This design was run with modified .lib files in place of the original ASAP7 PDK's. Gate delays, capacitances and power were changed (see the excerpt below), so these are not the results of the original ASAP7. The PDK's .lef, .gds and wire RC files are unchanged.

## src/rtl/watch_rtc_core.sv

```systemverilog
// Calendar/clock core: Y/M/D h:m:s with Gregorian leap years, weekday counter,
// validated two-step time load and a latched one-shot h:m alarm.
//
// state   | meaning
// S_IDLE  | counting; set_req captures the load values into shadow registers
// S_CHECK | shadow values validated; commit (ack) or reject (err), back to idle
module watch_rtc_core #(
  parameter int YEAR_W    = 12,
  parameter int YEAR_MIN  = 1,
  parameter int YEAR_MAX  = 4095,
  parameter int RST_YEAR  = 2021,
  parameter int RST_MONTH = 5,
  parameter int RST_DAY   = 30,
  parameter int RST_WEEK  = 0
) (
  input  logic              clk,
  input  logic              rst,
  input  logic              tick,
  input  logic              set_req,
  input  logic [YEAR_W-1:0] set_year,
  input  logic [7:0]        set_month,
  input  logic [7:0]        set_day,
  input  logic [7:0]        set_hour,
  input  logic [7:0]        set_minute,
  input  logic [7:0]        set_second,
  input  logic [2:0]        set_week,
  output logic              set_ack,
  output logic              set_err,
  input  logic              alarm_en,
  input  logic [7:0]        alarm_hour,
  input  logic [7:0]        alarm_minute,
  input  logic              alarm_clr,
  output logic              alarm_pending,
  output logic [YEAR_W-1:0] year,
  output logic [7:0]        month,
  output logic [7:0]        day,
  output logic [7:0]        hour,
  output logic [7:0]        minute,
  output logic [7:0]        second,
  output logic [2:0]        week,
  output logic [4:0]        max_date,
  output logic              day_wrap
);

  typedef enum logic {S_IDLE, S_CHECK} state_t;

  localparam logic [YEAR_W-1:0] Y_MIN  = YEAR_W'(YEAR_MIN);
  localparam logic [YEAR_W-1:0] Y_MAX  = YEAR_W'(YEAR_MAX);
  localparam logic [YEAR_W-1:0] Y_ONE  = YEAR_W'(1);
  localparam logic [YEAR_W-1:0] Y_RST  = YEAR_W'(RST_YEAR);
  localparam logic [7:0]        MO_RST = 8'(RST_MONTH);
  localparam logic [7:0]        D_RST  = 8'(RST_DAY);
  localparam logic [2:0]        W_RST  = 3'(RST_WEEK);

  function automatic logic is_leap(input logic [YEAR_W-1:0] y);
    int unsigned yy;
    yy = 32'(y);
    return ((yy % 4 == 0) && (yy % 100 != 0)) || (yy % 400 == 0);
  endfunction

  function automatic logic [4:0] days_in_month(input logic [7:0] m,
                                               input logic [YEAR_W-1:0] y);
    logic [4:0] d;
    case (m)
      8'd1, 8'd3, 8'd5, 8'd7, 8'd8, 8'd10, 8'd12: d = 5'd31;
      8'd4, 8'd6, 8'd9, 8'd11:                    d = 5'd30;
      8'd2:    d = is_leap(y) ? 5'd29 : 5'd28;
      default: d = 5'd0;
    endcase
    return d;
  endfunction

  state_t state, state_next;

  logic [YEAR_W-1:0] sh_year;
  logic [7:0]        sh_month, sh_day, sh_hour, sh_minute, sh_second;
  logic [2:0]        sh_week;
  logic [4:0]        sh_max;
  logic              set_valid;

  logic              capture, load_ok, load_bad;

  logic [YEAR_W-1:0] t_year;
  logic [7:0]        t_month, t_day, t_hour, t_minute, t_second;
  logic [2:0]        t_week;
  logic              t_wrap;
  logic              alarm_hit;

  assign max_date = days_in_month(month, year);
  assign sh_max   = days_in_month(sh_month, sh_year);

  assign set_valid = (32'(sh_year) >= YEAR_MIN) && (32'(sh_year) <= YEAR_MAX) &&
                     (sh_month >= 8'd1) && (sh_month <= 8'd12) &&
                     (sh_day >= 8'd1) && (sh_day <= {3'b000, sh_max}) &&
                     (sh_hour < 8'd24) && (sh_minute < 8'd60) &&
                     (sh_second < 8'd60) && (sh_week < 3'd7);

  always_ff @(posedge clk) begin
    if (!rst) state <= S_IDLE;
    else      state <= state_next;
  end

  always_comb begin
    state_next = state;
    capture    = 1'b0;
    load_ok    = 1'b0;
    load_bad   = 1'b0;
    case (state)
      S_IDLE: begin
        if (set_req) begin
          capture    = 1'b1;
          state_next = S_CHECK;
        end
      end
      S_CHECK: begin
        state_next = S_IDLE;
        if (set_valid) load_ok  = 1'b1;
        else           load_bad = 1'b1;
      end
      default: state_next = S_IDLE;
    endcase
  end

  // Value every field would take if this cycle's tick were applied.
  always_comb begin
    t_year   = year;
    t_month  = month;
    t_day    = day;
    t_hour   = hour;
    t_minute = minute;
    t_second = second;
    t_week   = week;
    t_wrap   = 1'b0;
    if (second < 8'd59) begin
      t_second = second + 8'd1;
    end else begin
      t_second = 8'd0;
      if (minute < 8'd59) begin
        t_minute = minute + 8'd1;
      end else begin
        t_minute = 8'd0;
        if (hour < 8'd23) begin
          t_hour = hour + 8'd1;
        end else begin
          t_hour = 8'd0;
          t_wrap = 1'b1;
          t_week = (week >= 3'd6) ? 3'd0 : week + 3'd1;
          if (day < {3'b000, max_date}) begin
            t_day = day + 8'd1;
          end else begin
            t_day = 8'd1;
            if (month < 8'd12) begin
              t_month = month + 8'd1;
            end else begin
              t_month = 8'd1;
              t_year  = (year == Y_MAX) ? Y_MIN : year + Y_ONE;
            end
          end
        end
      end
    end
  end

  // A committed load swallows the tick, so it can never raise the alarm.
  assign alarm_hit = tick && !load_ok && alarm_en && (t_second == 8'd0) &&
                     (t_minute == alarm_minute) && (t_hour == alarm_hour);

  always_ff @(posedge clk) begin
    if (!rst) begin
      year          <= Y_RST;
      month         <= MO_RST;
      day           <= D_RST;
      hour          <= 8'd0;
      minute        <= 8'd0;
      second        <= 8'd0;
      week          <= W_RST;
      set_ack       <= 1'b0;
      set_err       <= 1'b0;
      alarm_pending <= 1'b0;
      day_wrap      <= 1'b0;
      sh_year       <= '0;
      sh_month      <= 8'd0;
      sh_day        <= 8'd0;
      sh_hour       <= 8'd0;
      sh_minute     <= 8'd0;
      sh_second     <= 8'd0;
      sh_week       <= 3'd0;
    end else begin
      set_ack  <= load_ok;
      set_err  <= load_bad;
      day_wrap <= 1'b0;
      if (capture) begin
        sh_year   <= set_year;
        sh_month  <= set_month;
        sh_day    <= set_day;
        sh_hour   <= set_hour;
        sh_minute <= set_minute;
        sh_second <= set_second;
        sh_week   <= set_week;
      end
      if (load_ok) begin
        year   <= sh_year;
        month  <= sh_month;
        day    <= sh_day;
        hour   <= sh_hour;
        minute <= sh_minute;
        second <= sh_second;
        week   <= sh_week;
      end else if (tick) begin
        year     <= t_year;
        month    <= t_month;
        day      <= t_day;
        hour     <= t_hour;
        minute   <= t_minute;
        second   <= t_second;
        week     <= t_week;
        day_wrap <= t_wrap;
      end
      if (alarm_hit)      alarm_pending <= 1'b1;
      else if (alarm_clr) alarm_pending <= 1'b0;
    end
  end

endmodule

```

## config.mk

```make
export PLATFORM = asap7
export DESIGN_NAME = watch_rtc_core
export DESIGN_NICKNAME = d
export VERILOG_FILES = /design/src/rtl/watch_rtc_core.sv
export SDC_FILE = /design/constraint.sdc
export NUM_CORES = 1
export LEC_CHECK = 0
export ABC_AREA = 0
export BUFFER_PORTS_ARGS = -buffer_cell BUFx2_ASAP7_75t_R
export CAP_MARGIN = 20
export CORE_UTILIZATION = 47
export CORNER = WC
export DETAILED_ROUTE_END_ITERATION = 12
export GPL_TIMING_DRIVEN = 0
export PLACE_DENSITY = 0.79
export SLEW_MARGIN = 20
export SYNTH_ARGS = -nofsm -noshare
export SYNTH_HDL_FRONTEND = slang
export SYNTH_SLANG_ARGS = --single-unit
export WC_NLDM_LIB_FILES = /design/modified/asap7sc7p5t_AO_RVT_SS_nldm_211120.lib /design/modified/asap7sc7p5t_INVBUF_RVT_SS_nldm_220122.lib /design/modified/asap7sc7p5t_OA_RVT_SS_nldm_211120.lib /design/modified/asap7sc7p5t_SIMPLE_RVT_SS_nldm_211120.lib /design/modified/asap7sc7p5t_SEQ_RVT_SS_nldm_220123.lib
```

## constraint.sdc

```tcl
# times in ps, capacitances in fF
create_clock -name clk -period 1690 [get_ports clk]
set_input_delay 169 -clock clk [delete_from_list [all_inputs] [get_ports clk]]
set_output_delay 169 -clock clk [all_outputs]
set_load 2 [all_outputs]
```

## asap7_excerpts/config.mk

```make
# Excerpt of asap7/config.mk
# The design's config.mk overrides what is set with ?=.
export DONT_USE_CELLS          = *x1p*_ASAP7* *xp*_ASAP7*
export DONT_USE_CELLS          += SDF* ICG*
export IO_PLACER_H             ?= M4
export IO_PLACER_V             ?= M5
export MIN_ROUTING_LAYER       ?= M2
export MIN_CLK_ROUTING_LAYER   ?= M4
export MAX_ROUTING_LAYER       ?= M7
```

## asap7_excerpts/tech.lef

```lef
# Excerpt of asap7/lef/asap7_tech_1x_201209.lef
LAYER M2
  TYPE ROUTING ;
  DIRECTION HORIZONTAL ;
  WIDTH 0.018 ;
  PITCH 0.045 0.036 ;
END M2
LAYER M3
  TYPE ROUTING ;
  DIRECTION VERTICAL ;
  PITCH 0.036 ;
  WIDTH 0.018 ;
END M3
LAYER M4
  TYPE ROUTING ;
  DIRECTION HORIZONTAL ;
  PITCH 0.048 ;
  WIDTH 0.024 ;
END M4
LAYER M5
  TYPE ROUTING ;
  DIRECTION VERTICAL ;
  PITCH 0.048 ;
  WIDTH 0.024 ;
END M5
LAYER M6
  TYPE ROUTING ;
  DIRECTION HORIZONTAL ;
  PITCH 0.064 ;
  WIDTH 0.032 ;
END M6
LAYER M7
  TYPE ROUTING ;
  DIRECTION VERTICAL ;
  PITCH 0.064 ;
  WIDTH 0.032 ;
  TYPE ROUTING ;
  DIRECTION VERTICAL ;
END M7
# Excerpt of asap7/lef/asap7sc7p5t_28_R_1x_220121a.lef
SITE asap7sc7p5t
  CLASS CORE ;
  SIZE 0.054 BY 0.270 ;
END asap7sc7p5t
```

## asap7_excerpts/setRC.tcl

```tcl
# Excerpt of asap7/setRC.tcl
# kohm/um and fF/um, for estimates until the routed wires are extracted.
set_layer_rc -layer M2 -resistance 4.62311E-02 -capacitance 1.84542E-01
set_layer_rc -layer M3 -resistance 3.63251E-02 -capacitance 1.53955E-01
set_layer_rc -layer M4 -resistance 2.03083E-02 -capacitance 1.89434E-01
set_layer_rc -layer M5 -resistance 1.93005E-02 -capacitance 1.71593E-01
set_layer_rc -layer M6 -resistance 1.18619E-02 -capacitance 1.76146E-01
set_layer_rc -layer M7 -resistance 1.25311E-02 -capacitance 1.47030E-01
set_wire_rc -signal -resistance 3.23151E-02 -capacitance 1.73323E-01
set_wire_rc -clock -resistance 5.13971E-02 -capacitance 1.44549E-01
```

## asap7_excerpts/modified/cells.lib

```liberty
/* Modified .lib (not the original ASAP7 values) */
/* An excerpt, not the whole library; the values are the modified ones that the flow read. Cells:
   for some kinds of gate, the type with the most instances after synthesis (run 1). Some cells of
   the worst setup path after synthesis (run 1) are included. Some of that path's arcs have their
   delay table, with only the index points near the path's slews and loads. Where several tables fit
   an arc's edges, the slowest sets its delay; tables that set no delay on this path are left out.
   Further tables are examples, with their first few index points only. Units and nominal
   conditions, the same in each file, are given once. Other cells, attributes and tables are
   omitted. */
/* /design/modified/asap7sc7p5t_AO_RVT_SS_nldm_211120.lib (modified) */
library (asap7sc7p5t_AO_RVT_SS_nldm_211120) {
  delay_model : table_lookup;
  capacitive_load_unit (1,ff);
  leakage_power_unit : "1pW";
  time_unit : "1ps";
  voltage_unit : "1V";
  nom_voltage : 0.63;
  lu_table_template (delay_template_7x7_x1) {
    variable_1 : input_net_transition;
    variable_2 : total_output_net_capacitance;
  }
  cell (AO21x1_ASAP7_75t_R) {
    area : 0.08748;
    leakage_power () {
      value : 1388.15;
    }
    pin (Y) {
      direction : output;
      function : "(A1 * A2) + (B)";
    }
    pin (A1) {
      direction : input;
      capacitance : 0.571102;
    }
    pin (A2) {
      direction : input;
      capacitance : 0.58636;
    }
    pin (B) {
      direction : input;
      capacitance : 0.587347;
    }
  }
  cell (AO32x1_ASAP7_75t_R) {
    area : 0.11664;
    pin (Y) {
      direction : output;
      function : "(A1 * A2 * A3) + (B1 * B2)";
      timing () {
        related_pin : "A3";
        timing_sense : positive_unate;
        timing_type : combinational;
        when : "(A1 * A2 * B1 * !B2)";
        cell_rise (delay_template_7x7_x1) {
          index_1 ("20, 40");
          index_2 ("1.44, 2.88");
          values ( \
            "29.4168, 36.5071", \
            "32.0427, 39.1538" \
          );
        }
      }
    }
    pin (A1) {
      direction : input;
      capacitance : 0.518346;
    }
    pin (A2) {
      direction : input;
      capacitance : 0.424968;
    }
    pin (A3) {
      direction : input;
      capacitance : 0.478581;
    }
    pin (B1) {
      direction : input;
      capacitance : 0.461085;
    }
    pin (B2) {
      direction : input;
      capacitance : 0.414134;
    }
  }
}
/* /design/modified/asap7sc7p5t_INVBUF_RVT_SS_nldm_220122.lib (modified) */
library (asap7sc7p5t_INVBUF_RVT_SS_nldm_211120) {
  lu_table_template (delay_template_7x7_x1) {
    variable_1 : input_net_transition;
    variable_2 : total_output_net_capacitance;
  }
  cell (BUFx2_ASAP7_75t_R) {
    area : 0.0729;
    leakage_power () {
      value : 1037.25;
    }
    pin (Y) {
      direction : output;
      function : "A";
    }
    pin (A) {
      direction : input;
      capacitance : 0.64832;
    }
  }
  cell (BUFx3_ASAP7_75t_R) {
    area : 0.08748;
    pin (Y) {
      direction : output;
      function : "A";
      timing () {
        related_pin : "A";
        timing_sense : positive_unate;
        timing_type : combinational;
        cell_fall (delay_template_7x7_x1) {
          index_1 ("10, 20, 40");
          index_2 ("2.88, 5.76");
          values ( \
            "20.2766, 24.112", \
            "22.7639, 26.6087", \
            "27.4742, 31.3335" \
          );
        }
      }
    }
    pin (A) {
      direction : input;
      capacitance : 0.752265;
    }
  }
  cell (INVx1_ASAP7_75t_R) {
    area : 0.04374;
    leakage_power () {
      value : 353.579;
    }
    pin (Y) {
      direction : output;
      function : "!A";
      timing () {
        related_pin : "A";
        timing_sense : negative_unate;
        timing_type : combinational;
        cell_rise (delay_template_7x7_x1) {
          index_1 ("5, 10, 20");
          index_2 ("0.72, 1.44, 2.88");
          values ( \
            "9.63795, 14.1846, 23.1623", \
            "11.3543, 15.9323, 24.9204", \
            "14.7537, 19.4279, 28.4361" \
          );
        }
      }
    }
    pin (A) {
      direction : input;
      capacitance : 0.532465;
    }
  }
}
/* /design/modified/asap7sc7p5t_OA_RVT_SS_nldm_211120.lib (modified) */
library (asap7sc7p5t_OA_RVT_SS_nldm_211120) {
  lu_table_template (delay_template_7x7_x1) {
    variable_1 : input_net_transition;
    variable_2 : total_output_net_capacitance;
  }
  power_lut_template (power_template_7x7_x1) {
    variable_1 : input_transition_time;
    variable_2 : total_output_net_capacitance;
  }
  cell (OA211x2_ASAP7_75t_R) {
    area : 0.11664;
    leakage_power () {
      value : 2020.25;
    }
    pin (Y) {
      direction : output;
      function : "(A1 * B * C) + (A2 * B * C)";
      timing () {
        related_pin : "A2";
        timing_sense : positive_unate;
        timing_type : combinational;
        cell_fall (delay_template_7x7_x1) {
          index_1 ("10, 20, 40, 80");
          index_2 ("1.44, 2.88");
          values ( \
            "36.5047, 40.9692", \
            "38.2905, 42.7444", \
            "42.5223, 46.9758", \
            "51.4978, 55.9402" \
          );
        }
      }
      internal_power () {
        related_pin : "C";
        when : "(!A1 * A2 * B)";
        rise_power (power_template_7x7_x1) {
          index_1 ("5, 10, 20");
          index_2 ("1.44, 2.88");
          values ( \
            "0.112479, 0.115427", \
            "0.11195, 0.114906", \
            "0.111019, 0.11421" \
          );
        }
      }
    }
    pin (A1) {
      direction : input;
      capacitance : 0.547547;
    }
    pin (A2) {
      direction : input;
      capacitance : 0.582498;
    }
    pin (B) {
      direction : input;
      capacitance : 0.44158;
    }
    pin (C) {
      direction : input;
      capacitance : 0.453939;
    }
  }
}
/* /design/modified/asap7sc7p5t_SIMPLE_RVT_SS_nldm_211120.lib (modified) */
library (asap7sc7p5t_SIMPLE_RVT_SS_nldm_211120) {
  lu_table_template (delay_template_7x7_x1) {
    variable_1 : input_net_transition;
    variable_2 : total_output_net_capacitance;
  }
  power_lut_template (power_template_7x7_x1) {
    variable_1 : input_transition_time;
    variable_2 : total_output_net_capacitance;
  }
  cell (AND2x4_ASAP7_75t_R) {
    area : 0.1458;
    pin (Y) {
      direction : output;
      function : "(A * B)";
      timing () {
        related_pin : "B";
        timing_sense : positive_unate;
        timing_type : combinational;
        cell_rise (delay_template_7x7_x1) {
          index_1 ("20, 40, 80");
          index_2 ("2.88, 5.76, 11.52, 23.04");
          values ( \
            "29.8052, 35.0727, 44.4442, 62.1701", \
            "35.5964, 40.8536, 50.2157, 67.9692", \
            "43.8678, 49.2795, 58.8086, 76.6808" \
          );
        }
      }
    }
    pin (A) {
      direction : input;
      capacitance : 1.25771;
    }
    pin (B) {
      direction : input;
      capacitance : 1.20763;
    }
  }
  cell (AND3x1_ASAP7_75t_R) {
    area : 0.08748;
    leakage_power () {
      value : 1281.63;
    }
    pin (Y) {
      direction : output;
      function : "(A * B * C)";
    }
    pin (A) {
      direction : input;
      capacitance : 0.724242;
    }
    pin (B) {
      direction : input;
      capacitance : 0.674696;
    }
    pin (C) {
      direction : input;
      capacitance : 0.673653;
    }
  }
  cell (NAND2x1_ASAP7_75t_R) {
    area : 0.08748;
    leakage_power () {
      value : 550.746;
    }
    pin (Y) {
      direction : output;
      function : "(!A) + (!B)";
      timing () {
        related_pin : "A";
        timing_sense : negative_unate;
        timing_type : combinational;
        cell_rise (delay_template_7x7_x1) {
          index_1 ("40, 80");
          index_2 ("0.72, 1.44");
          values ( \
            "26.2359, 31.5666", \
            "35.4236, 42.6993" \
          );
        }
      }
      internal_power () {
        related_pin : "B";
        rise_power (power_template_7x7_x1) {
          index_1 ("5, 10");
          index_2 ("0.72, 1.44, 2.88");
          values ( \
            "0.164124, 0.169258, 0.172992", \
            "0.157384, 0.163811, 0.168263" \
          );
        }
      }
    }
    pin (A) {
      direction : input;
      capacitance : 0.804662;
    }
    pin (B) {
      direction : input;
      capacitance : 0.804266;
    }
  }
  cell (NOR2x1_ASAP7_75t_R) {
    area : 0.08748;
    leakage_power () {
      value : 973.822;
    }
    pin (Y) {
      direction : output;
      function : "(!A * !B)";
      timing () {
        related_pin : "A";
        timing_sense : negative_unate;
        timing_type : combinational;
        cell_fall (delay_template_7x7_x1) {
          index_1 ("40, 80");
          index_2 ("0.72, 1.44, 2.88, 5.76");
          values ( \
            "23.8953, 28.6283, 36.3198, 50.3633", \
            "32.9081, 39.2695, 49.6883, 66.1773" \
          );
        }
      }
    }
    pin (A) {
      direction : input;
      capacitance : 1.25987;
    }
    pin (B) {
      direction : input;
      capacitance : 1.28058;
    }
  }
  cell (OR3x1_ASAP7_75t_R) {
    area : 0.08748;
    leakage_power () {
      value : 925.34;
    }
    pin (Y) {
      direction : output;
      function : "(A) + (B) + (C)";
      timing () {
        related_pin : "C";
        timing_sense : positive_unate;
        timing_type : combinational;
        cell_fall (delay_template_7x7_x1) {
          index_1 ("20, 40");
          index_2 ("0.72, 1.44");
          values ( \
            "37.9576, 42.4849", \
            "40.9684, 45.4902" \
          );
        }
      }
    }
    pin (A) {
      direction : input;
      capacitance : 0.52172;
    }
    pin (B) {
      direction : input;
      capacitance : 0.485358;
    }
    pin (C) {
      direction : input;
      capacitance : 0.485853;
    }
  }
  cell (TIELOx1_ASAP7_75t_R) {
    area : 0.04374;
    leakage_power () {
      value : 1.82332;
    }
    pin (L) {
      direction : output;
      function : "0";
    }
  }
  cell (XNOR2x1_ASAP7_75t_R) {
    area : 0.17496;
    pin (Y) {
      direction : output;
      function : "(A * B) + (!A * !B)";
      timing () {
        related_pin : "A";
        timing_sense : positive_unate;
        timing_type : combinational;
        when : "B";
        cell_fall (delay_template_7x7_x1) {
          index_1 ("10, 20");
          index_2 ("2.88, 5.76");
          values ( \
            "31.8257, 42.4101", \
            "34.854, 45.4007" \
          );
        }
      }
    }
    pin (A) {
      direction : input;
      capacitance : 1.44882;
    }
    pin (B) {
      direction : input;
      capacitance : 1.458;
    }
  }
  cell (XNOR2x2_ASAP7_75t_R) {
    area : 0.16038;
    leakage_power () {
      value : 3345.56;
    }
    pin (Y) {
      direction : output;
      function : "(A * B) + (!A * !B)";
    }
    pin (A) {
      direction : input;
      capacitance : 0.938279;
    }
    pin (B) {
      direction : input;
      capacitance : 0.893143;
    }
  }
}
/* /design/modified/asap7sc7p5t_SEQ_RVT_SS_nldm_220123.lib (modified) */
library (asap7sc7p5t_SEQ_RVT_SS_nldm_220123) {
  lu_table_template (delay_template_7x7) {
    variable_1 : input_net_transition;
    variable_2 : total_output_net_capacitance;
  }
  power_lut_template (passive_power_template_7x1) {
    variable_1 : input_transition_time;
  }
  cell (DFFHQNx1_ASAP7_75t_R) {
    area : 0.2916;
    leakage_power () {
      value : 2644.52;
    }
    pin (QN) {
      direction : output;
      function : "IQN";
      timing () {
        related_pin : "CLK";
        timing_sense : non_unate;
        timing_type : rising_edge;
        cell_rise (delay_template_7x7) {
          index_1 ("5, 10");
          index_2 ("2.88, 5.76");
          values ( \
            "56.99, 70.5011", \
            "58.1469, 71.6557" \
          );
        }
      }
    }
    pin (CLK) {
      direction : input;
      capacitance : 0.482369;
      internal_power () {
        when : "(!D * !QN)";
        fall_power (passive_power_template_7x1) {
          index_1 ("5, 10");
          values ( \
            "0.437763, 0.435723" \
          );
        }
      }
    }
    pin (D) {
      direction : input;
      capacitance : 0.566704;
    }
    ff (IQN,IQNN) {
      clocked_on : "CLK";
      next_state : "!D";
    }
  }
}
```

(results with the modified .lib)
== Use of the excerpt's cells after synthesis (run 1) ==
{| class="wikitable"
|+ Instances and area
! library cell !! number !! area of all instances (um^2)
|-
| NAND2x1 || 119 || 10.410
|-
| DFFHQNx1 || 106 || 30.910
|-
| OA211x2 || 89 || 10.381
|-
| INVx1 || 89 || 3.893
|-
| AO21x1 || 79 || 6.911
|-
| BUFx2 || 58 || 4.228
|-
| AND3x1 || 43 || 3.762
|-
| OR3x1 || 41 || 3.587
|-
| NOR2x1 || 34 || 2.974
|-
| XNOR2x2 || 23 || 3.689
|-
| AO32x1 || 14 || 1.633
|-
| BUFx3 || 9 || 0.787
|-
| AND2x4 || 2 || 0.292
|-
| XNOR2x1 || 1 || 0.175
|-
| TIELOx1 || 1 || 0.044
|-
| types not in the excerpt (33) || 274 || 33.359
|-
| all cells || 982 || 117.034
|}

== Cell delays on the worst setup path before layout (run 1) ==
No wires, ideal clock.

* Path kind: register -> register
* Launch clock arrival: 0.0 ps

{| class="wikitable"
|+ Arc by arc
! library cell !! pins !! edges !! input transition (ps) !! fanout !! output load (fF) !! arc delay (ps) !! arrival at the output (ps)
|-
| DFFHQNx1 || CLK -> QN || rise -> rise || 0.0 || 6 || 5.33 || 67.3 || 67.3
|-
| NOR2x1 || A -> Y || rise -> fall || 58.5 || 3 || 2.12 || 37.8 || 105.2
|-
| OR3x1 || C -> Y || fall -> fall || 39.1 || 1 || 0.46 || 39.2 || 144.4
|-
| AO32x1 || B1 -> Y || fall -> fall || 13.7 || 5 || 3.66 || 43.2 || 187.6
|-
| OA211x2 || A2 -> Y || fall -> fall || 32.0 || 3 || 2.42 || 43.9 || 231.4
|-
| OA21x2 || A2 -> Y || fall -> fall || 21.6 || 2 || 2.09 || 31.5 || 262.9
|-
| OR3x1 || B -> Y || fall -> fall || 15.5 || 1 || 0.75 || 36.8 || 299.8
|-
| BUFx3 || A -> Y || fall -> fall || 15.8 || 8 || 5.69 || 25.5 || 325.2
|-
| OA211x2 || A2 -> Y || fall -> fall || 17.8 || 1 || 1.45 || 37.9 || 363.1
|-
| XNOR2x1 || A -> Y || fall -> fall || 17.9 || 6 || 5.22 || 42.8 || 406.0
|-
| NAND2x1 || A -> Y || fall -> rise || 48.9 || 1 || 0.48 || 26.4 || 432.3
|-
| AO32x1 || A3 -> Y || rise -> rise || 26.2 || 1 || 1.49 || 30.5 || 462.8
|-
| NOR3x1 || C -> Y || rise -> fall || 21.8 || 1 || 1.06 || 23.8 || 486.6
|-
| OAI21x1 || A2 -> Y || fall -> rise || 27.0 || 4 || 3.48 || 28.0 || 514.6
|-
| AND3x2 || A -> Y || rise -> rise || 44.8 || 2 || 1.96 || 50.2 || 564.8
|-
| OA31x2 || A1 -> Y || rise -> rise || 25.1 || 2 || 2.41 || 36.6 || 601.4
|-
| BUFx3 || A -> Y || rise -> rise || 20.5 || 10 || 7.32 || 28.0 || 629.4
|-
| AND2x4 || B -> Y || rise -> rise || 27.6 || 10 || 6.04 || 37.7 || 667.1
|-
| BUFx3 || A -> Y || rise -> rise || 27.5 || 10 || 7.71 || 30.2 || 697.3
|-
| OA211x2 || A1 -> Y || rise -> rise || 29.0 || 1 || 0.57 || 30.0 || 727.3
|}

* Arrival: 727.3 ps
* Data required time: 1672.1 ps
* Slack: 944.8 ps

(results with the modified .lib)
==> results of run 1 <==
## registers in the layout, indices dropped and copies added, names as in the netlist
name / count
sh_minute: 8
set_ack: 1
sh_second: 8
alarm_pending: 1
sh_month: 8
sh_hour: 8
minute: 8
sh_week: 3
second: 6
day: 5
sh_day: 8
sh_year: 12
month: 4
year: 12
week: 3
day_wrap: 1
state: 1
hour: 8
set_err: 1
## power breakdown
group	switching [uW]	internal, uW	leakage, uW
clock	20.4	11.7	0.0132
combinational	22.6	20.1	1.08
sequential	3.40	59.7	0.249
total	46.5	91.6	1.34
## final cells by class
cell class	instances	area, um^2
plain buffers	72	5.72
clock buffers	10	1.09
clock inverters	4	0.598
fillers	1334	114
inverters	92	4.07
multi-input cells	711	76.3
flip-flops and latches	106	30.9
well taps	116	3.38
tie cells	9	0.394
repair buffers	130	9.48
## cells in the mapped netlist, types with 14 or more instances
cell,n,area [um^2]
BUFx2,58,4.23
XNOR2x2,23,3.69
AO21x1,79,6.91
AND3x1,43,3.76
INVx1,89,3.89
NAND2x1,119,10.4
AND4x1,38,3.88
OR2x2,26,2.27
NOR2x1,34,2.97
AO32x1,14,1.63
OR3x1,41,3.59
AND2x2,33,2.89
OA21x2,35,3.57
OA211x2,89,10.4
AOI21x1,15,1.75
DFFHQNx1,106,30.9
OAI21x1,27,3.15
## final timing paths
kind / start / to / slack [ps] / cells after the start
setup reg to reg: sh_year[11]$_SDFFE_PN0P_ / hour[1]$_SDFFE_PN0P_ / 874 / 19
hold / removal: sh_second[0]$_SDFFE_PN0P_ / second[0]$_SDFFE_PN0P_ / 56 / 1
setup / recovery: sh_year[11]$_SDFFE_PN0P_ / hour[1]$_SDFFE_PN0P_ / 874 / 19
hold reg to reg: sh_second[0]$_SDFFE_PN0P_ / second[0]$_SDFFE_PN0P_ / 56 / 1
## cells in the final DEF, fill, tap and decap left out, drive strengths merged, types with 4 or more instances in the layout
master,instances
BUF,212
NAND2,121
DFFHQN,106
INV,95
OA211,89
AO21,80
AND3,45
OR3,41
AND4,38
NOR2,36
OA21,35
AND2,35
OAI21,27
OR2,26
XNOR2,24
AOI21,15
AO32,14
OR4,10
AO31,9
NAND3,9
TIELO,9
AOI22,8
AOI211,6
AND5,6
AO211,5
AO221,5
OA31,5
XOR2,4
OAI22,4
## through the flow
step	area, um^2	setup slack (ps)	power (uW)
floorplan	117	945	101
global placement	130	882	108
detailed placement	130	881	109
CTS	132	875	139
global route	132	844	143
finish	132	874	139
## logic make-up (layout without fill, tap and decap cells)
kind of cell	after synthesis	in the layout	synth area share, %
AO/OA/AOI/OAI	312	312	31.7
XOR/XNOR	28	28	3.85
buffers and inverters	164	308	8.36
flip-flops	106	106	26.4
other	1	9	0.0374
AND/OR/NAND/NOR	371	371	29.7
## layer usage
metal / vias up / part of all wire (%)
M1: 3777 / -
M2: 5181 / 40
M3: 618 / 47
M4: 92 / 9.8
M5: 0 / 3.2
M6: 0 / 0
M7: - / 0
## worst max-delay path: cells and delay by family, from the launching register on
family,cells,cell delay (ps)
xor+xnor,1,46
compound gates,5,174
simple gates,9,347
buf+inv,4,148
flops,1,77
==> metrics, run 1 <==
number of detailed-routing iterations run before antenna repair 4; cell count after placement between 1000 and 1500; nature of the critical path startpoint register; library cell contributing the largest single delay on the critical path DFFHQNx1; GRT Resource Usage Total 10.2%; critical path data required time between 1500 and 2000 ps; ordered list of cells on the worst path INVx1, NAND3x1, AND4x1, NAND2x2, AND4x1, OR2x2, BUFx2, OA211x2, XNOR2x1, NAND2x1, AO32x1, NOR3x1, OAI21x1, AND3x2, OA31x2, BUFx3, AND2x4, BUFx3, OA211x2; Global Route M3 Usage between 15 and 20%; final antenna diode count 0; GR peak layer M2; vias in the first global route just under 9000; synthesized cell area approximately 120 um^2; post-synthesis instance total between 900 and 1000; worst setup skew after layout roughly 6 ps; result of the run finished clean; Post-synth ARST share 0%; TritonCTS sink count between 100 and 150; vias per inst 7.73; unrepaired setup endpoints after global routing no; clock insertion delay at the later pin of the skew report about 68 ps; count of cell types in the netlist between 40 and 50; buffer type at the clock tree root BUFx4; critical path arrival 870 ps; DRC violation total after the first TritonRoute iteration 201; fraction of layout instances using a drive strength above 1 between 40% and 50%; post-synthesis register bit count 106; Top Ports around 140; Post-Layout Cell Count 1250; pin count of the biggest net entering global routing 17; detailed-route DRC error count 0; measured slew at the worst slew-check pin between 150 and 200 ps; Avg Cell Area, Syn roughly 0.12 um^2; M3 wire len between 1000 and 1500 um; Worst setup EP type register; Core Util, Final a little over half; Fin Hold WS 56.1 ps; routed via count between 9000 and 10000; Core Region 246 um^2; M2 capacity usage during global routing 25.2%; total of max-cap violations 0; Critical Path Fanout Max 10; Max rail drop VDD 0.000510 V; Top FF cell, synth DFFHQNx1; Routability Congestion approximately 0.57; wire length per cell approximately 2.2 um; Antenna Violating Nets Remaining 0; total M4 wirelength after detailed routing between 200 and 300 um; M4 Usage GRT 2.53%; # hold bufs at CTS 0; row count 58; clock-pin slew on the worst setup and hold paths approximately 33 ps; number of nets in the final layout 1208; post-CTS repair timing setup buffer count 0; biggest cell delay along the critical path just under 80 ps; Crit Path Class register to register; routed wire length ~2700 um; Remaining Overflow, GRT 0; setup TNS after final layout 0 ps; Buffers on Ports 130; worst hold path type register to register; Starting Density 47.6%; floorplan die area 316 um^2; TritonCTS clock tree built; worst slew margin relative to its limit a little under half; DIE HEIGHT between 15 and 20 um; Power Density about 1100 mW/mm^2; clk buf depth 2; horizontal die dimension 17.8 um; leakage power figure 1.34 uW; final worst path period share around half; Setup Viol. Count Final 0; clock buffers created by TritonCTS 9; wire length of the first global-routing pass about 4300 um; Final Hold Viols 0; max-slew violations 0; count of yosys warnings during synthesis 1; cells resized by post-CTS repair 0; sequential fraction of the synthesis area 26.4%; Max Fclk 1230 MHz; HPWL after detailed placement between 2000 and 2500 um; wire length the detailed router placed on M2 between 1000 and 1500 um; final critical path time including I/O delays and setup just over 800 ps; Layout Area Growth over Synthesis 12.7%; number of H-tree levels 3
(Power assumes the default switching activity.)
==> inputs of run 2 (changes only) <==
- ABC_AREA: 0 -> 1
- PLACE_DENSITY: 0.79 -> 0.82
- clock period: 1690 -> 750 ps (I/O delays scaled with it)
(results with the modified .lib)
==> run 2 against run 1 <==
  * Global-route usage increased by 0.69 points
  * Critical path depth increased by 11
  * Largest power group is now combinational logic
  * Area after synthesis decreased by 1.4%
  * Utilization increased by 5.8 points
  * Die area decreased by 1.2%
  * The flow now finishes with violations (negative setup slack)
  * Cell count increased by 8.9%
  * Critical endpoint is now year[10]$_SDFFE_PN1P_
  * Setup slack got worse by 990 ps
  * Via count increased by 1.8%
  * Clock power increased to 2.6 times the previous value
  * Sequential power increased by 120%
  * Count of clock-buffer cells in the layout decreased by 1
  * Clock skew increased by 1.5 ps
==> metrics, run 2 <==
Starting Density between 40% and 50%; TritonCTS sink count 106; worst hold path type input port to register; # hold bufs at CTS 0; worst min-delay path startpoint set_second[5]; multi-input combinational cell area roughly 74 um^2; critical path arrival about 920 ps; violated checks negative setup slack; leading cell type in the layout, fill and taps excluded BUFx2; M3 wire len 1430 um; final antenna diode count 0; max-slew violations 0; total M4 wirelength after detailed routing 288 um; TritonCTS clock tree built; Post-synth ARST share 0%; worst setup path startpoint sh_year[7]$_SDFFE_PN0P_; Setup WS post-layout -114 ps; Layout Area Growth over Synthesis 23.7%; detailed-route DRC error count 0; fraction of layout instances using a drive strength above 1 between 40% and 50%; number of nets in the final layout 1319; worst setup skew after layout 7.49 ps; wire length the detailed router placed on M2 approximately 1000 um; most common cell type on the critical path AOI21x1; pre-CTS setup slack -222 ps; vias in the first global route between 8000 and 9000; sequential fraction of the synthesis area 26.8%; Worst setup EP type register; post-synthesis instance total around 1000; library cell contributing the largest single delay on the critical path XOR2x2; vias per inst just over 7; count of yosys warnings during synthesis 1; GRT Resource Usage Total between 10% and 20%; Avg Cell Area, Syn about 0.12 um^2; routed wire length between 2000 and 3000 um; wire length of the first global-routing pass roughly 4300 um; Setup Viol. Count Final around 50; Critical Path Fanout Max 7; Power Density around 2600 mW/mm^2; reg-to-reg startpoint sh_year[7]$_SDFFE_PN0P_; measured slew at the worst slew-check pin 149 ps; Final Hold Viols 0; DRC violation total after the first TritonRoute iteration 141; final critical path time including I/O delays and setup about 860 ps; cell count after placement between 1000 and 1500; Remaining Overflow, GRT 0; row count 57; horizontal die dimension ~18 um; most frequent cells in the layout 227 x BUFx2, 146 x INVx1, 113 x OA21x2; Crit Path Class register to register; clk buf depth 2; Antenna Violating Nets Remaining 0; Core Region around 240 um^2; cell accounting for the most synthesized area DFFHQNx1; topmost layer with routed signal wires M5; Top Ports between 100 and 150; clock insertion delay at the later pin of the skew report a little over 70 ps; Buffers on Ports 131; number of H-tree levels 3; Routability Congestion between 0.6 and 0.7; buffer type at the clock tree root BUFx4; wire length per cell 2.11 um; Top FF cell, synth DFFHQNx1; result of the run finished, violations left; clock buffers created by TritonCTS 9; biggest cell delay along the critical path about 61 ps; routed via count slightly below 10000; most used standard cells in the synthesized netlist 159 x INVx1, 113 x OA21x2, 109 x AOI21x1, 106 x DFFHQNx1, 91 x NAND2x1; filler cell count in the final layout about 1200; critical path data required time around 800 ps; post-synthesis register bit count about 110; leakage power figure 1.46 uW; synthesized cell area around 120 um^2; Max rail drop VDD around 0.0012 V; biggest registers after layout sh_year: 12 flops, year: 12 flops; Storage cell area slightly above 30 um^2; final worst path period share 115%; unrepaired setup endpoints after global routing yes; setup TNS after final layout -5212 ps; total of max-cap violations 0; nature of the critical path startpoint register; HPWL after detailed placement about 2200 um; clock-pin slew on the worst setup and hold paths a little under 40 ps; Post-Layout Cell Count 1361; DIE HEIGHT 17.7 um; Max Fclk approximately 1200 MHz; worst slew margin relative to its limit a little over half; count of cell types in the netlist between 40 and 50; floorplan die area 312 um^2; top area cells in the synthesized netlist DFFHQNx1 27%, AOI21x1 11%, OA21x2 10%; top-area cell type share of the netlist area a little over a quarter; library cell with the highest instance count after synthesis INVx1; number of detailed-routing iterations run before antenna repair 4; pin count of the biggest net entering global routing 21
==> run 2: worst max-delay path, delay by kind of cell (launching register included) <==
family	cells	cell delay, ps
xor gates and xnor gates	1	61
and+or+nand+nor	7	185
buffers and inverters	8	205
DFF	1	55
AOI/OAI and AO/OA	14	332
==> run 2: per-stage QoR <==
stage	hold WS [ps]	power, uW	area [um^2]	utilization, %
final	25.2	368	143	59.4
after global routing	21.6	377	143	59.4
after CTS	22.8	356	140	58.1
after detailed placement	59.0	262	129	53.7
after global placement	58.7	261	129	53.7
after floorplan	50.7	244	116	-
==> run 2: final timing paths <==
check,to,slack [ps],depth (start not counted)
max,year[10]$_SDFFE_PN1P_,-114,30
min,sh_second[5]$_SDFFE_PN0P_,25,3
max reg2reg,year[10]$_SDFFE_PN1P_,-114,30
min reg2reg,sh_second[4]$_SDFFE_PN0P_,60,1
==> run 2: final cells by class <==
class	instances	share of cell area, %
buffer	52	3.42
clock buffer	9	0.643
clock inverter	7	1.31
inverter	168	5.46
multi-input combinational	667	52.0
sequential	106	21.7
tap	114	2.33
tie	9	0.276
timing repair buffer	229	12.9
==> run 2: metal layers <==
layer	GRT usage, %	up-vias
M1	-	3818
M6	0	0
M2	25.3	5243
M3	22.5	669
M5	3.15	0
M4	1.83	111
M7	0	-
==> run 2: repair_timing <==
action                                  CTS  global route
cloned                                    4             2
gates resized for setup                  56            33
pin swaps                                40            40
setup buffers                            65            29
endpoints found under the hold margin     0             0
endpoints found under the setup margin   51            51
==> run 2: logic make-up (layout without fill, tap and decap cells) <==
kind of cell    after synthesis  after routing  share of synthesized area, %
compound gates              367            367                          36.3
xor+xnor                     33             33                          4.59
buf+inv                     222            465                          10.4
flops                       106            106                          26.8
other cells                   1              9                        0.0379
simple gates                267            267                          21.9
==> run 2: report_power, final <==
part	switching [uW]	internal, uW
combinational	81.4	63.0
sequential	5.12	134
clock	55.3	27.7
==> inputs of run 3 (changes only) <==
- ABC_AREA: 1 -> default
- SKIP_LAST_GASP: default -> 1
(results with the modified .lib)
==> run 3 against run 2 <==
  * The flow still finishes with violations (negative setup slack)
  * Global-route usage shrank 0.56 points
  * Cell count decreased by 4.8%
  * Combinational power fell by 28%
  * Sequential share of layout area up 0.81 points
  * Maximum frequency is 14% higher
  * Sequential power about the same
  * Critical path depth shrank 11
  * Critical path type unchanged
  * Largest cell class unchanged
==> metrics, run 3 (synthesis results as in run 1) <==
result of the run finished, violations left; violated checks negative setup slack; wire length of the first global-routing pass ~4300 um; pin count of the biggest net entering global routing 18; # hold bufs at CTS 0; number of H-tree levels 3; R2R Path End year[4]$_SDFFE_PN0P_; critical path data required time ~810 ps; Power Density about 2400 mW/mm^2; Reg power frac a little over two fifths; final worst path period share 101%; worst-case register-to-register setup slack -8 ps; DRC violation total after the first TritonRoute iteration 166; clock-pin slew on the worst setup and hold paths between 30 and 40 ps; biggest registers after layout sh_year: 12 flops, year: 12 flops; pre-CTS setup slack -59.3 ps; Crit Path Class register to register; DIE HEIGHT about 18 um; leading cell type in the layout, fill and taps excluded BUFx2; reg-to-reg startpoint sh_year[9]$_SDFFE_PN0P_; floorplan die area 316 um^2; final critical path time including I/O delays and setup 758 ps; setup TNS after final layout -91.7 ps; worst setup path startpoint sh_year[9]$_SDFFE_PN0P_; horizontal die dimension about 18 um; Layout Area Growth over Synthesis 17.6%; most frequent cells in the layout 214 x BUFx2, 117 x NAND2x1, 105 x DFFHQNx1; Routability Congestion 0.572; number of detailed-routing iterations run before antenna repair 3; routed via count 9882; critical path arrival around 820 ps; nature of the critical path startpoint register; Worst setup EP type register; leakage power figure approximately 1.4 uW; final antenna diode count 0; Finished Cell Area 138 um^2; wire length per cell 2.15 um; GRT Resource Usage Total 10.3%; Top Ports approximately 140; buffer type at the clock tree root BUFx4; vias in the first global route 8858; number of nets in the final layout 1253; total of max-cap violations 0; Antenna Violating Nets Remaining 0; Final Hold Viols 0; end of the critical path year[4]$_SDFFE_PN0P_; HPWL after detailed placement 2180 um; clock buffers created by TritonCTS 9; net switching component of the power ~110 uW; Max rail drop VDD between 0.001 and 0.0015 V; logic gate share of total power 31.5%; Setup Viol. Count Final 17; filler cell count in the final layout 1283; internal portion of total power 222 uW; vias per inst 7.63; Starting Density 47.6%; clock insertion delay at the later pin of the skew report 69 ps; routed wire length 2780 um; TritonCTS clock tree built; number of cells traversed by the worst register-to-register path 19; unrepaired setup endpoints after global routing yes; Remaining Overflow, GRT 0; TritonCTS sink count 106; Core Region ~250 um^2; Max Fclk between 1000 and 1500 MHz; cell count after placement roughly 1200; Buffers on Ports 130; clk buf depth 2; Setup WS post-layout -7.53 ps; max-slew violations 0; worst slew margin relative to its limit 46.0%; fraction of layout instances using a drive strength above 1 between 40 and 50%; Critical Path Fanout Max 8; worst setup skew after layout 6.35 ps; measured slew at the worst slew-check pin between 150 and 200 ps; clock share of power 25.8%; Post-DP Area 130 um^2; Post-Layout Cell Count about 1300; fraction of power spent switching nets roughly a third; total power 333 uW; worst hold path type input port to register; row count 58; detailed-route DRC error count 0
## run 3: changes by cell type in the layout (fill, tap and decap cells not counted), sizes merged, moves of 13 or more
cell    previous run  this run
AND4               5        38
XOR2              25         4
AOI211            20         6
INV              170        93
OA211             16        89
XNOR2              8        24
BUF              290       259
OA21             113        35
AO21              52        80
AOI21            109        15
OR2                1        26
AO32               1        14
NAND2            103       121
## run 3: worst min-delay path by stage
stage | start | end | slack (ps) | cells after the start
CTS | set_req | state$_SDFF_PN0_ | 30 | 2
detailed placement | sh_second[0]$_SDFFE_PN0P_ | second[0]$_SDFFE_PN0P_ | 56 | 1
global placement | sh_second[0]$_SDFFE_PN0P_ | second[0]$_SDFFE_PN0P_ | 55 | 1
floorplan | sh_second[0]$_SDFFE_PN0P_ | second[0]$_SDFFE_PN0P_ | 54 | 1
global route | set_req | state$_SDFF_PN0_ | 28 | 2
finish | set_req | state$_SDFF_PN0_ | 32 | 2
## run 3: power by group through the flow
stage                     clock network (uW)  registers (uW)  logic, uW
final                                   85.8             142        105
after global routing                    89.4             143        109
after CTS                               85.5             142        103
after detailed placement                   0             147       96.5
after global placement                     0             147       95.8
after floorplan                            0             145       81.7
## run 3: worst max-delay path, stage by stage (launching register included)
cell,delay [ps]
DFFHQNx1,71
BUFx6f,26
INVx3,9
AND2x2,27
OA33x2,51
AND2x4,38
AO32x1,36
OR3x1,39
BUFx3,24
OA211x2,38
XNOR2x1,44
NOR2x1,42
AOI22x1,19
AND4x1,50
OAI21x1,26
AND3x4,43
OA31x2,47
NOR2x2,39
NOR2x2,34
AO32x1,42
## run 3: cell type report
type	instances	area (um^2)	share of cell area, %
Clock buffer	12	1.53	1.11
Sequential cell	106	30.9	22.5
Clock inverter	3	0.787	0.572
Timing Repair Buffer	175	13.2	9.62
Multi-Input combinational cell	711	76.9	55.8
Buffer	72	6.39	4.64
Inverter	92	4.13	3.00
Tie cell	9	0.394	0.286
Tap cell	116	3.38	2.46
## run 3: per-layer routing
layer  vias to the layer above  wire (um)  track usage, %  share of wire (%)
M1                        3868          -               -                  -
M2                        5251       1080            25.2                 39
M3                         669       1350            20.2                 49
M4                          94        283            2.40                 10
M5                           0         69            2.51                2.5
M6                           0          0               0                  0
M7                           -          0               0                  0
## run 3: what timing repair did
item / 4_1_cts / 5_1_grt
resized for setup: 23 / 26
setup buffers: 30 / 12
pin swaps: 20 / 38
gates cloned: 2 / 1
setup endpoints to repair: 48 / 48
## run 3: per-stage QoR
| step | util (%) | hold WS, ps |
|---|---|---|
| 2_1_floorplan | - | 53.6 |
| 5_1_grt | 55.9 | 28.3 |
| 3_5_place_dp | 52.9 | 56.0 |
| 3_3_place_gp | 52.9 | 55.4 |
| 6_report | 55.9 | 32.1 |
| 4_1_cts | 55.1 | 29.9 |
